--- config.mk ---
export PLATFORM = asap7
export DESIGN_NAME = tick_gen_multi
export DESIGN_NICKNAME = d
export VERILOG_FILES = /design/src/rtl/tick_gen_multi.sv
export SDC_FILE = /design/constraint.sdc
export NUM_CORES = 1
export LEC_CHECK = 0
export CAP_MARGIN = 20
export CORE_UTILIZATION = 40
export CORNER = BC
export CTS_BUF_LIST = BUFx8_ASAP7_75t_R
export DETAILED_ROUTE_END_ITERATION = 7
export DONT_BUFFER_PORTS = 1
export GPL_TIMING_DRIVEN = 1
export PLACE_DENSITY = 0.65
export SYNTH_ARGS = -nofsm -noshare
export SYNTH_HDL_FRONTEND = slang
export SYNTH_SLANG_ARGS = --single-unit
--- constraint.sdc ---
# times in ps, capacitances in fF
create_clock -name clk_i -period 981 [get_ports clk_i]
set_clock_uncertainty 5 [all_clocks]
set_input_delay 147.15 -clock clk_i [delete_from_list [all_inputs] [get_ports clk_i]]
set_output_delay 147.15 -clock clk_i [all_outputs]
set_load 1 [all_outputs]
--- src/rtl/tick_gen_multi.sv ---
// Multi-channel programmable tick generator. Each channel divides clk_i by its own
// runtime-loadable divisor, producing a 50%-duty toggle and a one-cycle strobe.
// Divisor writes are staged in a shadow register and only take effect at a period
// boundary, so a running period is never truncated.
module tick_gen_multi #(
    parameter int unsigned NCH         = 4,
    parameter int unsigned CW          = 26,
    parameter int unsigned DEFAULT_DIV = 50_000_000,
    localparam int unsigned SW         = (NCH > 1) ? $clog2(NCH) : 1
) (
    input  logic            clk_i,
    input  logic            rst_ni,
    input  logic [NCH-1:0]  en_i,
    input  logic            sync_clr_i,
    input  logic            div_wr_i,
    input  logic [SW-1:0]   div_sel_i,
    input  logic [CW-1:0]   div_val_i,
    output logic            div_err_o,
    output logic [NCH-1:0]  tick_out_o,
    output logic [NCH-1:0]  pulse_out_o
);

    localparam logic [CW-1:0] DefDiv = CW'(DEFAULT_DIV);

    logic [CW-1:0]  ct_q  [NCH];
    logic [CW-1:0]  ct_d  [NCH];
    logic [CW-1:0]  div_q [NCH];
    logic [CW-1:0]  div_d [NCH];
    logic [CW-1:0]  shd_q [NCH];
    logic [CW-1:0]  shd_d [NCH];
    logic [NCH-1:0] pnd_q, pnd_d;
    logic [NCH-1:0] tick_q, tick_d;
    logic [NCH-1:0] pulse_q, pulse_d;
    logic           err_q, err_d;

    logic           wr_ok;
    logic           wr_hit;
    logic           wrap;

    // A write is accepted only for a non-zero divisor aimed at an existing channel.
    assign wr_ok = div_wr_i && (div_val_i != '0) && (32'(div_sel_i) < NCH);

    // Next-state for every channel: counting, wrap, staged divisor apply and clear.
    always_comb begin
        err_d  = div_wr_i && !wr_ok;
        wr_hit = 1'b0;
        wrap   = 1'b0;
        for (int i = 0; i < NCH; i++) begin
            ct_d[i]    = ct_q[i];
            div_d[i]   = div_q[i];
            shd_d[i]   = shd_q[i];
            pnd_d[i]   = pnd_q[i];
            tick_d[i]  = tick_q[i];
            pulse_d[i] = 1'b0;

            wr_hit = wr_ok && (div_sel_i == SW'(i));
            // >= rather than == so a divisor shrunk below the count still wraps.
            wrap   = en_i[i] && (ct_q[i] >= div_q[i] - CW'(1));

            if (sync_clr_i) begin
                ct_d[i]   = '0;
                tick_d[i] = 1'b0;
                pnd_d[i]  = 1'b0;
                if (wr_hit) begin
                    shd_d[i] = div_val_i;
                    div_d[i] = div_val_i;
                end else if (pnd_q[i]) begin
                    div_d[i] = shd_q[i];
                end
            end else begin
                if (en_i[i]) begin
                    if (wrap) begin
                        ct_d[i]    = '0;
                        pulse_d[i] = 1'b1;
                        tick_d[i]  = ~tick_q[i];
                    end else begin
                        ct_d[i] = ct_q[i] + CW'(1);
                    end
                end

                if (wr_hit) begin
                    shd_d[i] = div_val_i;
                    // Write landing on a wrap edge bypasses the shadow stage.
                    if (wrap) begin
                        div_d[i] = div_val_i;
                        pnd_d[i] = 1'b0;
                    end else begin
                        pnd_d[i] = 1'b1;
                    end
                end else if (pnd_q[i] && (wrap || !en_i[i])) begin
                    // An idle channel has no period to protect, so apply at once.
                    div_d[i] = shd_q[i];
                    pnd_d[i] = 1'b0;
                end
            end
        end
    end

    // State registers, asynchronously reset to the default divisor.
    always_ff @(posedge clk_i or negedge rst_ni) begin
        if (!rst_ni) begin
            for (int i = 0; i < NCH; i++) begin
                ct_q[i]  <= '0;
                div_q[i] <= DefDiv;
                shd_q[i] <= DefDiv;
            end
            pnd_q   <= '0;
            tick_q  <= '0;
            pulse_q <= '0;
            err_q   <= 1'b0;
        end else begin
            for (int i = 0; i < NCH; i++) begin
                ct_q[i]  <= ct_d[i];
                div_q[i] <= div_d[i];
                shd_q[i] <= shd_d[i];
            end
            pnd_q   <= pnd_d;
            tick_q  <= tick_d;
            pulse_q <= pulse_d;
            err_q   <= err_d;
        end
    end

    assign div_err_o   = err_q;
    assign tick_out_o  = tick_q;
    assign pulse_out_o = pulse_q;

endmodule

# --- Word-level counts from Yosys, hierarchy flattened ---
# Index checks and enable logic that the tools add are counted.
word_totals:
  regBits: 325
  in_bits: 36
  output_inout_bits: 9
  word_cells: 170
op_classes:
  add_sub_neg: 8
  n_lt_le_gt_ge: 4
  n_eq_ne: 11
  n_mux: 76
  bitwise_logic: 4
  reduce_logical: 45
op_table:
  columns: ["operator", "count"]
  rows:
  - ["2-to-1 mux 26 bit", 36]
  - ["adder 26 x 1 -> 26 bit (second input constant)", 4]
  - [">= comparator 26 bit", 4]
  - ["subtractor 26 x 1 -> 26 bit (second input constant)", 4]
  - ["2-to-1 mux 1 bit", 40]
  - ["nonzero test 26 bit", 1]
  - ["nonzero test 2 bit", 8]
  - ["logical AND 1 bit", 14]
  - ["inequality test 3 x 1 -> 1 bit (second input constant)", 4]
  - ["inequality test 3 x 2 -> 1 bit (second input constant)", 4]
  - ["AND reduction 3 bit", 4]
  - ["nonzero test 3 bit", 4]
  - ["AND reduction 2 bit", 4]
  - ["zero test 1 bit", 5]
  - ["equality test 2 bit (second input constant)", 2]
  - ["logical OR 1 bit", 4]
  - ["NOT 1 bit", 4]
  - ["equality test 2 x 1 -> 1 bit (second input constant)", 1]
  - ["zero test 2 bit", 1]

# --- Logic depth before layout (Yosys ltp) ---
# Gate-level depths: netlist of run 1.
logic_depth:
  depth_word: 8
  mapped_depth: 14
  ltp_nobuf: 10

# --- Worst setup path after synthesis of run 1 ---
# Ideal clock, no wire load.
synth_timing:
  kind: "input port to flip-flop"
  start: "input port en_i[3]"
  end: "register ct_q[21] (netlist bit)"
  setup_ps: 14.6
  arrival_time_ps: 465.3
  required_ps: 961.4
  setup_slack_ps: 496.1
  cell_stages: 12
  n_path_buf: 2
  path_cell_list: "BUFx2 -> NOR2x2 -> OR5x1 -> OR5x1 -> OR2x2 -> OR4x1 -> OR3x1 -> OR2x2 -> BUFx4f -> OR5x1 -> XOR2x2 -> AND2x2"
synth_via:
  elab_chain_len: 4
  elab_cells_between_ends: 5
  cone_classes: "mux (3); reduce/logical (2)"
synth_rtl:
  columns: ["element", "line", "rtl"]
  rows:
  - ["start, declared", "13", "input logic [NCH-1:0] en_i,"]
  - ["logical AND 1 bit", "58", "wrap = en_i[i] && (ct_q[i] >= div_q[i] - CW'(1));"]
  - ["2-to-1 mux 26 bit", "72", "if (wrap) begin"]
  - ["2-to-1 mux 26 bit", "71", "if (en_i[i]) begin"]
  - ["2-to-1 mux 26 bit", "60", "if (sync_clr_i) begin"]
  - ["end signal, assigned by index", "113", "ct_q[i] <= ct_d[i];"]
  - ["end, declared", "25", "logic [CW-1:0] ct_q [NCH];"]
# Several ways; a longest one is shown, not always the timed one. The select of a mux whose other input is x is not followed.
# A chain may end at the register's enable or synchronous reset.

# --- Worst setup path in the final report of run 1 ---
layout_timing:
  start: "input port div_val_i[5]"
  end: "register div_q[87] (netlist bit)"
layout_via:
  elab_chain_len: 5
  elab_cells_between_ends: 10
  cone_classes: "eq/ne (2); mux (3); reduce/logical (5)"
layout_rtl:
  columns: ["element", "line", "rtl"]
  rows:
  - ["start, declared", "17", "input logic [CW-1:0] div_val_i,"]
  - ["nonzero test 26 bit *", "41", "assign wr_ok = div_wr_i && (div_val_i != '0) && (32'(div_sel_i) < NCH);"]
  - ["logical AND 1 bit *", "41", null]
  - ["logical AND 1 bit *", "56", "wr_hit = wr_ok && (div_sel_i == SW'(i));"]
  - ["inequality test 3 x 1 -> 1 bit (no line) (tied with other cells)", null, null]
  - ["AND reduction 3 bit (no line) or 2-to-1 mux 26 bit (tied branches)", null, null]
  - ["end signal, assigned by index", "104", "div_q[i] <= DefDiv;"]
  - ["end signal, assigned by index", "114", "div_q[i] <= div_d[i];"]
  - ["end, declared", "27", "logic [CW-1:0] div_q [NCH];"]
# Mark *: on every way between the ends. The rest lies on a longest branch, timed or not.

==> impl_metrics.py, run 1 <==
metrics = {
    "run_status": {
        "outcome": "finished clean",
    },
    "sta": {
        "post-route-worst-setup-slack_ps": 407,
        "finalSetupViolCount": 0,
        "final_hold_viol_count": 0,
        "period_needed_ps": 574,
        "slew_headroom": 0.223,
        "maxClockFrequency_mhz": 1740,
        "timing_max_transition_violations_final": 0,
        "final.setup.tns_ps": 0,
        "final_min_period_over_clock_period": 0.585,
        "grt_setup_unrepaired": "no",
        "worst-slew-pin-transition_ps": 249,
        "timing.hold.ws_ps": 32.7,
    },
    "grt": {
        "global_route.usage.total": 0.0881,
        "wire_length_of_the_first_global_routing_pass_mm": 10.3,
        "grt_max_degree": 151,
        "grt_remaining_overflow": 0,
        "via_count_of_the_first_global_routing_pass": 19100,
    },
    "drt": {
        "drcViolationCount": 0,
        "drtPass1Iterations": 5,
        "m4WireLength_um": 703,
        "route.m3.wl_mm": 3.27,
        "routed-via-count": 21600,
        "post_drt_wl_per_cell_um": 2.40,
        "post_drt_via_cell_ratio": 7.87,
        "first_iter_violations": 554,
        "drt.antenna.violating_nets": 0,
        "wl_m2_mm": 2.50,
        "detail_route.wirelength_mm": 6.61,
    },
    "synth": {
        "yosysSeqAreaShare": 0.400,
        "yosysWarningCount": 1,
        "syn_area_per_cell_um2": 0.138,
        "post_synth_inst_count": 2230,
        "asyncSetResetFlopFracSynth": 1.00,
        "ys.flop_type": "DFFASRHQNx1",
        "synth_cell_types": 48,
        "post_synth_instance_area_um2": 308,
        "synth.ff_latch_count": 325,
    },
    "placement": {
        "place_inst": 2678,
        "place.gp.congestion": 0.575,
        "place_ws_ps": 352,
        "detailedPlacementHpwl_mm": 4.90,
        "port_buffers": 0,
    },
    "layout": {
        "layout.filler_cells": 3703,
        "layout.core_utilization": 0.433,
        "area_growth_syn_to_layout_pct": 7.31,
        "antenna_cells": 0,
        "drive_gt1_frac": 0.222,
        "nNetsFinal": 2502,
        "layout_cells_excl_fill": 2751,
    },
    "floorplan": {
        "horiz_die_dim_um": 29.7,
        "initial_utilization": 0.404,
        "core-area_um2": 763,
        "num_io_pins": 45,
        "fp.dieH_um": 29.7,
        "die_area_um2": 885,
        "num_rows": 102,
    },
    "power_and_ir_drop": {
        "total_leakage_power_nw": 164,
        "p_per_area_nw_per_um2": 4500,
        "switching_power_uw": 526,
        "clock_network_fraction_of_design_power": 0.279,
        "combinational_share_of_power": 0.306,
        "internal-power_uw": 961,
        "sw_frac_of_total": 0.354,
        "seq_power_share": 0.414,
        "peakVddDrop_v": 0.00163,
    },
    "critical_path": {
        "cp-start-kind": "primary input",
        "crit_fanout": 53,
        "criticalPathCategory": "primary input to flop",
        "worst_ep_arrival_ps": 617,
        "critPathCaptureType": "flop",
        "worst_ep_required_time_ps": 1024,
    },
    "clocking": {
        "post_cts_resize_count": 0,
        "cts_num_sinks": 325,
        "h-tree-depth": 2,
        "cts-hold-fix-buffers": 0,
        "clk_pin_slew_worst_paths_ps": 12,
        "root_buffer": "BUFx8",
        "cts_tree": "done",
        "cts_buffers": 41,
        "clkLatencyLatePin_ps": 67,
        "clock_tree.buffer_depth": 3,
        "post-cts-setup-buffer-count": 0,
    },
    "job": {
        "max_cap_viols": 0,
    },
    "worst_hold_path": {
        "hold_class": "flop to flop",
    },
}
flip-flops by register name (all words and copies together), names as in the netlist:
register / flops
div_q: 104
tick_out_o: 4
shd_q: 104
pnd_q: 4
ct_q: 104
pulse_out_o: 4
div_err_o: 1
per-stage QoR:
step                      area [um2]  power, mW
final                            331       1.49
after global routing             331       1.53
after CTS                        330       1.49
after detailed placement         321       1.08
after global placement           320       1.07
after floorplan                  322       1.03
area by class of cell:
cell class / count / area (um2) / area share
well taps: 256 / 7.46 / 0.0226
multi-input cells: 1540 / 165 / 0.498
clock buffers: 46 / 8.05 / 0.0243
inverters: 225 / 9.84 / 0.0298
repair buffers: 8 / 1.69 / 0.00512
flip-flops and latches: 325 / 123 / 0.373
clock inverters: 26 / 1.56 / 0.00472
tie cells: 325 / 14.2 / 0.0430
cell families (layout without fill, tap and decap cells):
group,Yosys count,after routing,synth area share
flip-flops,325,325,0.400
XOR/XNOR,110,110,0.0573
adder cells (fa/ha/maj),12,12,0.00511
other,1,325,0.000142
AND/OR/NAND/NOR,814,814,0.248
buffers and inverters,364,305,0.0659
AO/OA/AOI/OAI,604,604,0.224
critical path, cell delays in order:
cell and delay, ps:
OR4x1 25, OR5x1 32, OR5x1 38, INVx1 12, OR3x1 20, OR2x2 80
NAND2x1 18, NAND2x1 73, NOR2x1 121, AOI21x1 26
power by group through the flow:
stage                     combinational, mW  clock [mW]  sequential (mW)
after global placement                0.445           0            0.622
after global routing                  0.475       0.436            0.623
final                                 0.456       0.415            0.617
after floorplan                       0.450           0            0.580
after CTS                             0.453       0.419            0.616
after detailed placement              0.452           0            0.624
layer usage:
metal | track usage | share of wire | vias up
M1 | - | - | 7959
M2 | 0.217 | 0.38 | 12300
M3 | 0.177 | 0.50 | 1233
M4 | 0.0237 | 0.11 | 105
M5 | 0.0133 | 0.018 | 4
M6 | 0 | 0.0011 | 0
M7 | 0 | 0 | -
Yosys cell counts, types with 15 or more instances:
master | number | area [um2]
AND2x2 | 73 | 6.39
AND3x1 | 150 | 13.1
AND4x1 | 58 | 5.92
AO21x1 | 186 | 16.3
AO32x1 | 17 | 1.98
AOI21x1 | 44 | 5.13
BUFx2 | 122 | 8.89
BUFx3 | 15 | 1.31
DFFASRHQNx1 | 325 | 123
INVx1 | 225 | 9.84
NAND2x1 | 142 | 12.4
NAND3x1 | 21 | 3.37
NOR2x1 | 118 | 10.3
OA211x2 | 55 | 6.42
OA21x2 | 123 | 12.6
OA22x2 | 35 | 5.10
OAI21x1 | 67 | 7.81
OR2x2 | 48 | 4.20
OR3x1 | 107 | 9.36
OR4x1 | 42 | 4.29
OR5x1 | 29 | 3.38
XNOR2x2 | 85 | 13.6
XOR2x2 | 24 | 3.85
layout by cell type (no fill, tap or decap), types with 17 or more instances in the layout:
cell,instances
AND2x2,73
AND3x1,150
AND4x1,58
AO21x1,186
AO32x1,17
AOI21x1,44
BUFx8,46
DFFASRHQNx1,325
INVx1,237
NAND2x1,142
NAND3x1,21
NOR2x1,117
OA211x2,55
OA21x2,123
OA22x2,35
OAI21x1,67
OR2x2,48
OR3x1,107
OR4x1,42
OR5x1,29
TIEHIx1,325
XNOR2x2,85
XOR2x2,24
path summary, 6_finish.rpt:
check                                        endpoint  cells past startpoint             startpoint  slack (ps)
worst max-delay path            div_q[87]$_DFFE_PN0P_                     10           div_val_i[5]         407
worst min-delay path            shd_q[43]$_DFFE_PN1P_                      1  shd_q[43]$_DFFE_PN1P_          33
worst max register to register  div_q[87]$_DFFE_PN0P_                     10  div_q[79]$_DFFE_PN0P_         467
worst min register to register  shd_q[43]$_DFFE_PN1P_                      1  shd_q[43]$_DFFE_PN1P_          33
max in group asynchronous        div_q[7]$_DFFE_PN1P_                      2                 rst_ni         674
min in group asynchronous       ct_q[102]$_DFFE_PN0P_                      0                 rst_ni          58
Note: power is estimated with default switching activity, not from simulation.
==> run 2, diff against run 1 <==
==> constraint.sdc (replaced) <==
# times in ps, capacitances in fF
create_clock -name clk_i -period 595 [get_ports clk_i]
set_clock_uncertainty 5 [all_clocks]
set_input_delay 89.25 -clock clk_i [delete_from_list [all_inputs] [get_ports clk_i]]
set_output_delay 89.25 -clock clk_i [all_outputs]
set_load 1 [all_outputs]
==> run 2 against run 1 <==
Net effect:
- the run now ends with max-slew violations unresolved
- total power increased by 67%
- combinational power increased by 63%
- design area increased by 0.31%
- sequential cell count unchanged
- global-route usage decreased by 0.16 points
- worst setup slack got worse by 290 ps
- cell count increased by 0.11%
- critical path depth unchanged
- sequential power increased by 65%
- first-iteration DRC count increased by 6.0%
==> impl_metrics.py, run 2 (synthesis results as in run 1) <==
metrics = {
    "floorplan": {
        "initial_utilization": 0.404,
        "fp.dieH_um": 29.7,
        "num_io_pins": 45,
        "die_area_um2": 885,
        "horiz_die_dim_um": 29.7,
        "core-area_um2": 763,
        "num_rows": 102,
    },
    "drt": {
        "m4WireLength_um": 656,
        "post_drt_wl_per_cell_um": 2.36,
        "detail_route.wirelength_mm": 6.51,
        "post_drt_via_cell_ratio": 7.83,
        "wl_m2_mm": 2.48,
        "first_iter_violations": 587,
        "drcViolationCount": 0,
        "drtPass1Iterations": 6,
        "routed.top_layer": "M5",
        "route.m3.wl_mm": 3.23,
        "routed-via-count": 21600,
        "drt.antenna.violating_nets": 0,
    },
    "sta": {
        "timing_max_transition_violations_final": 109,
        "finalSetupViolCount": 0,
        "final.setup.tns_ps": 0,
        "period_needed_ps": 481,
        "slew_headroom": -0.240,
        "worst-slew-pin-transition_ps": 397,
        "grt_setup_unrepaired": "no",
        "maxClockFrequency_mhz": 2080,
        "final_hold_viol_count": 0,
        "final_min_period_over_clock_period": 0.808,
    },
    "critical_path": {
        "crit_fanout": 26,
        "path_common_cell": "AND4x1",
        "highest_cell_delay_on_the_worst_timing_path_ps": 69,
        "critPathCaptureType": "flop",
        "crit_chain": "AND5x1 -> AND4x1 -> AND4x1 -> XNOR2x2 -> OA221x2 -> OA211x2 -> NOR3x1 -> AOI211x1 -> NOR2x1 -> OA22x2",
        "worst-path-buf-inv": 0,
        "critical-path-slowest-cell": "AND4x1",
        "cpLargestDelayFamily": "simple AND/OR/NAND/NOR gates",
        "worst_ep_arrival_ps": 526,
        "cp-start-kind": "flop",
        "worst_ep_required_time_ps": 640,
        "criticalPathCategory": "flop to flop",
    },
    "clocking": {
        "cts_buffers": 40,
        "clock_tree.buffer_depth": 3,
        "cts_tree": "done",
        "cts_num_sinks": 325,
        "root_buffer": "BUFx8",
        "clkLatencyLatePin_ps": 65,
        "h-tree-depth": 2,
        "clk_pin_slew_worst_paths_ps": 12,
    },
    "layout": {
        "most-common-layout-cells": "325 x DFFASRHQNx1, 325 x TIEHIx1, 235 x INVx1, 186 x AO21x1, 150 x AND3x1",
        "layout_top_registers": "ct_q: 104 flops, div_q: 104 flops, shd_q: 104 flops",
        "layout_cells_excl_fill": 2754,
        "layout.core_utilization": 0.435,
        "area_growth_syn_to_layout_pct": 7.65,
        "finish.instance_area_um2": 332,
        "drive_gt1_frac": 0.224,
        "nNetsFinal": 2506,
        "antenna_cells": 0,
    },
    "grt": {
        "via_count_of_the_first_global_routing_pass": 19300,
        "global_route.usage.total": 0.0865,
        "wire_length_of_the_first_global_routing_pass_mm": 10.2,
        "grt_remaining_overflow": 0,
        "grt_max_degree": 170,
    },
    "placement": {
        "place.gp.congestion": 0.582,
        "place_inst": 2683,
        "port_buffers": 0,
        "placed_cell_area_um2": 321,
        "detailedPlacementHpwl_mm": 4.71,
    },
    "power_and_ir_drop": {
        "combinational_share_of_power": 0.300,
        "p_per_area_nw_per_um2": 7480,
        "seq_power_share": 0.412,
        "peakVddDrop_v": 0.00282,
        "total_power_mw": 2.48,
        "total_leakage_power_nw": 165,
        "internal-power_mw": 1.62,
        "clock_network_fraction_of_design_power": 0.288,
        "sw_frac_of_total": 0.345,
        "switching_power_uw": 855,
    },
    "job": {
        "max_cap_viols": 0,
    },
    "run_status": {
        "failing_checks": "max-slew violations",
        "outcome": "finished, violations left",
    },
    "worst_hold_path": {
        "hold_class": "primary input to async pin",
    },
}
==> run 2: layer usage <==
metal  global-route usage  vias to the layer above
M1                      -                     7966
M2                  0.210                    12300
M3                  0.175                     1131
M4                 0.0227                      109
M5                 0.0154                        0
M6                      0                        0
M7                      0                        -
==> run 2: worst paths after layout <==
path                                       startpoint                        to  slack, ps  cells after the start
worst max-delay path            div_q[26]$_DFFE_PN0P_     div_q[36]$_DFFE_PN0P_        114                     10
worst min-delay path                           rst_ni    div_q[103]$_DFFE_PN1P_          5                      0
worst max register to register  div_q[26]$_DFFE_PN0P_     div_q[36]$_DFFE_PN0P_        114                     10
worst min register to register  shd_q[35]$_DFFE_PN0P_     shd_q[35]$_DFFE_PN0P_         33                      1
max in group asynchronous                      rst_ni     div_q[85]$_DFFE_PN1P_        240                      2
min in group clk_i                            en_i[3]  pulse_out_o[3]$_DFF_PN0_         16                      1
==> run 2: worst reg2reg max path: cells and delay by family, from the launching register on <==
kind	cells	stage delay (ps)
AND/OR/NAND/NOR	5	256
AO/OA/AOI/OAI	4	120
flip-flops	1	59
XOR/XNOR	1	27
==> run 2: power by group through the flow <==
stage	Combinational [mW]	Sequential, mW	Clock [mW]
6_report	0.744	1.02	0.715
3_3_place_gp	0.729	1.03	0
3_5_place_dp	0.739	1.03	0
2_1_floorplan	0.742	0.956	0
5_1_grt	0.777	1.03	0.750
4_1_cts	0.742	1.02	0.722
==> run 2: per-stage QoR <==
step,setup WS (ps),hold slack [ps]
floorplan,168,31.3
global placement,131,32.2
detailed placement,124,32.5
CTS,121,0.239
global route,99.4,0.310
finish,114,4.57
==> run 2: what timing repair did <==
item,CTS,global route
setup buffers,0,0
hold buffers,1,0
endpoints found under the hold margin,15,0
gates resized for setup,0,0
==> run 2: area by class of cell <==
cell class | instances | area, um2
tie cells | 325 | 14.2
well taps | 256 | 7.46
flip-flops and latches | 325 | 123
repair buffers | 13 | 1.94
clock inverters | 18 | 1.28
multi-input cells | 1540 | 165
clock buffers | 52 | 9.10
inverters | 225 | 9.84
fillers | 3774 | 431
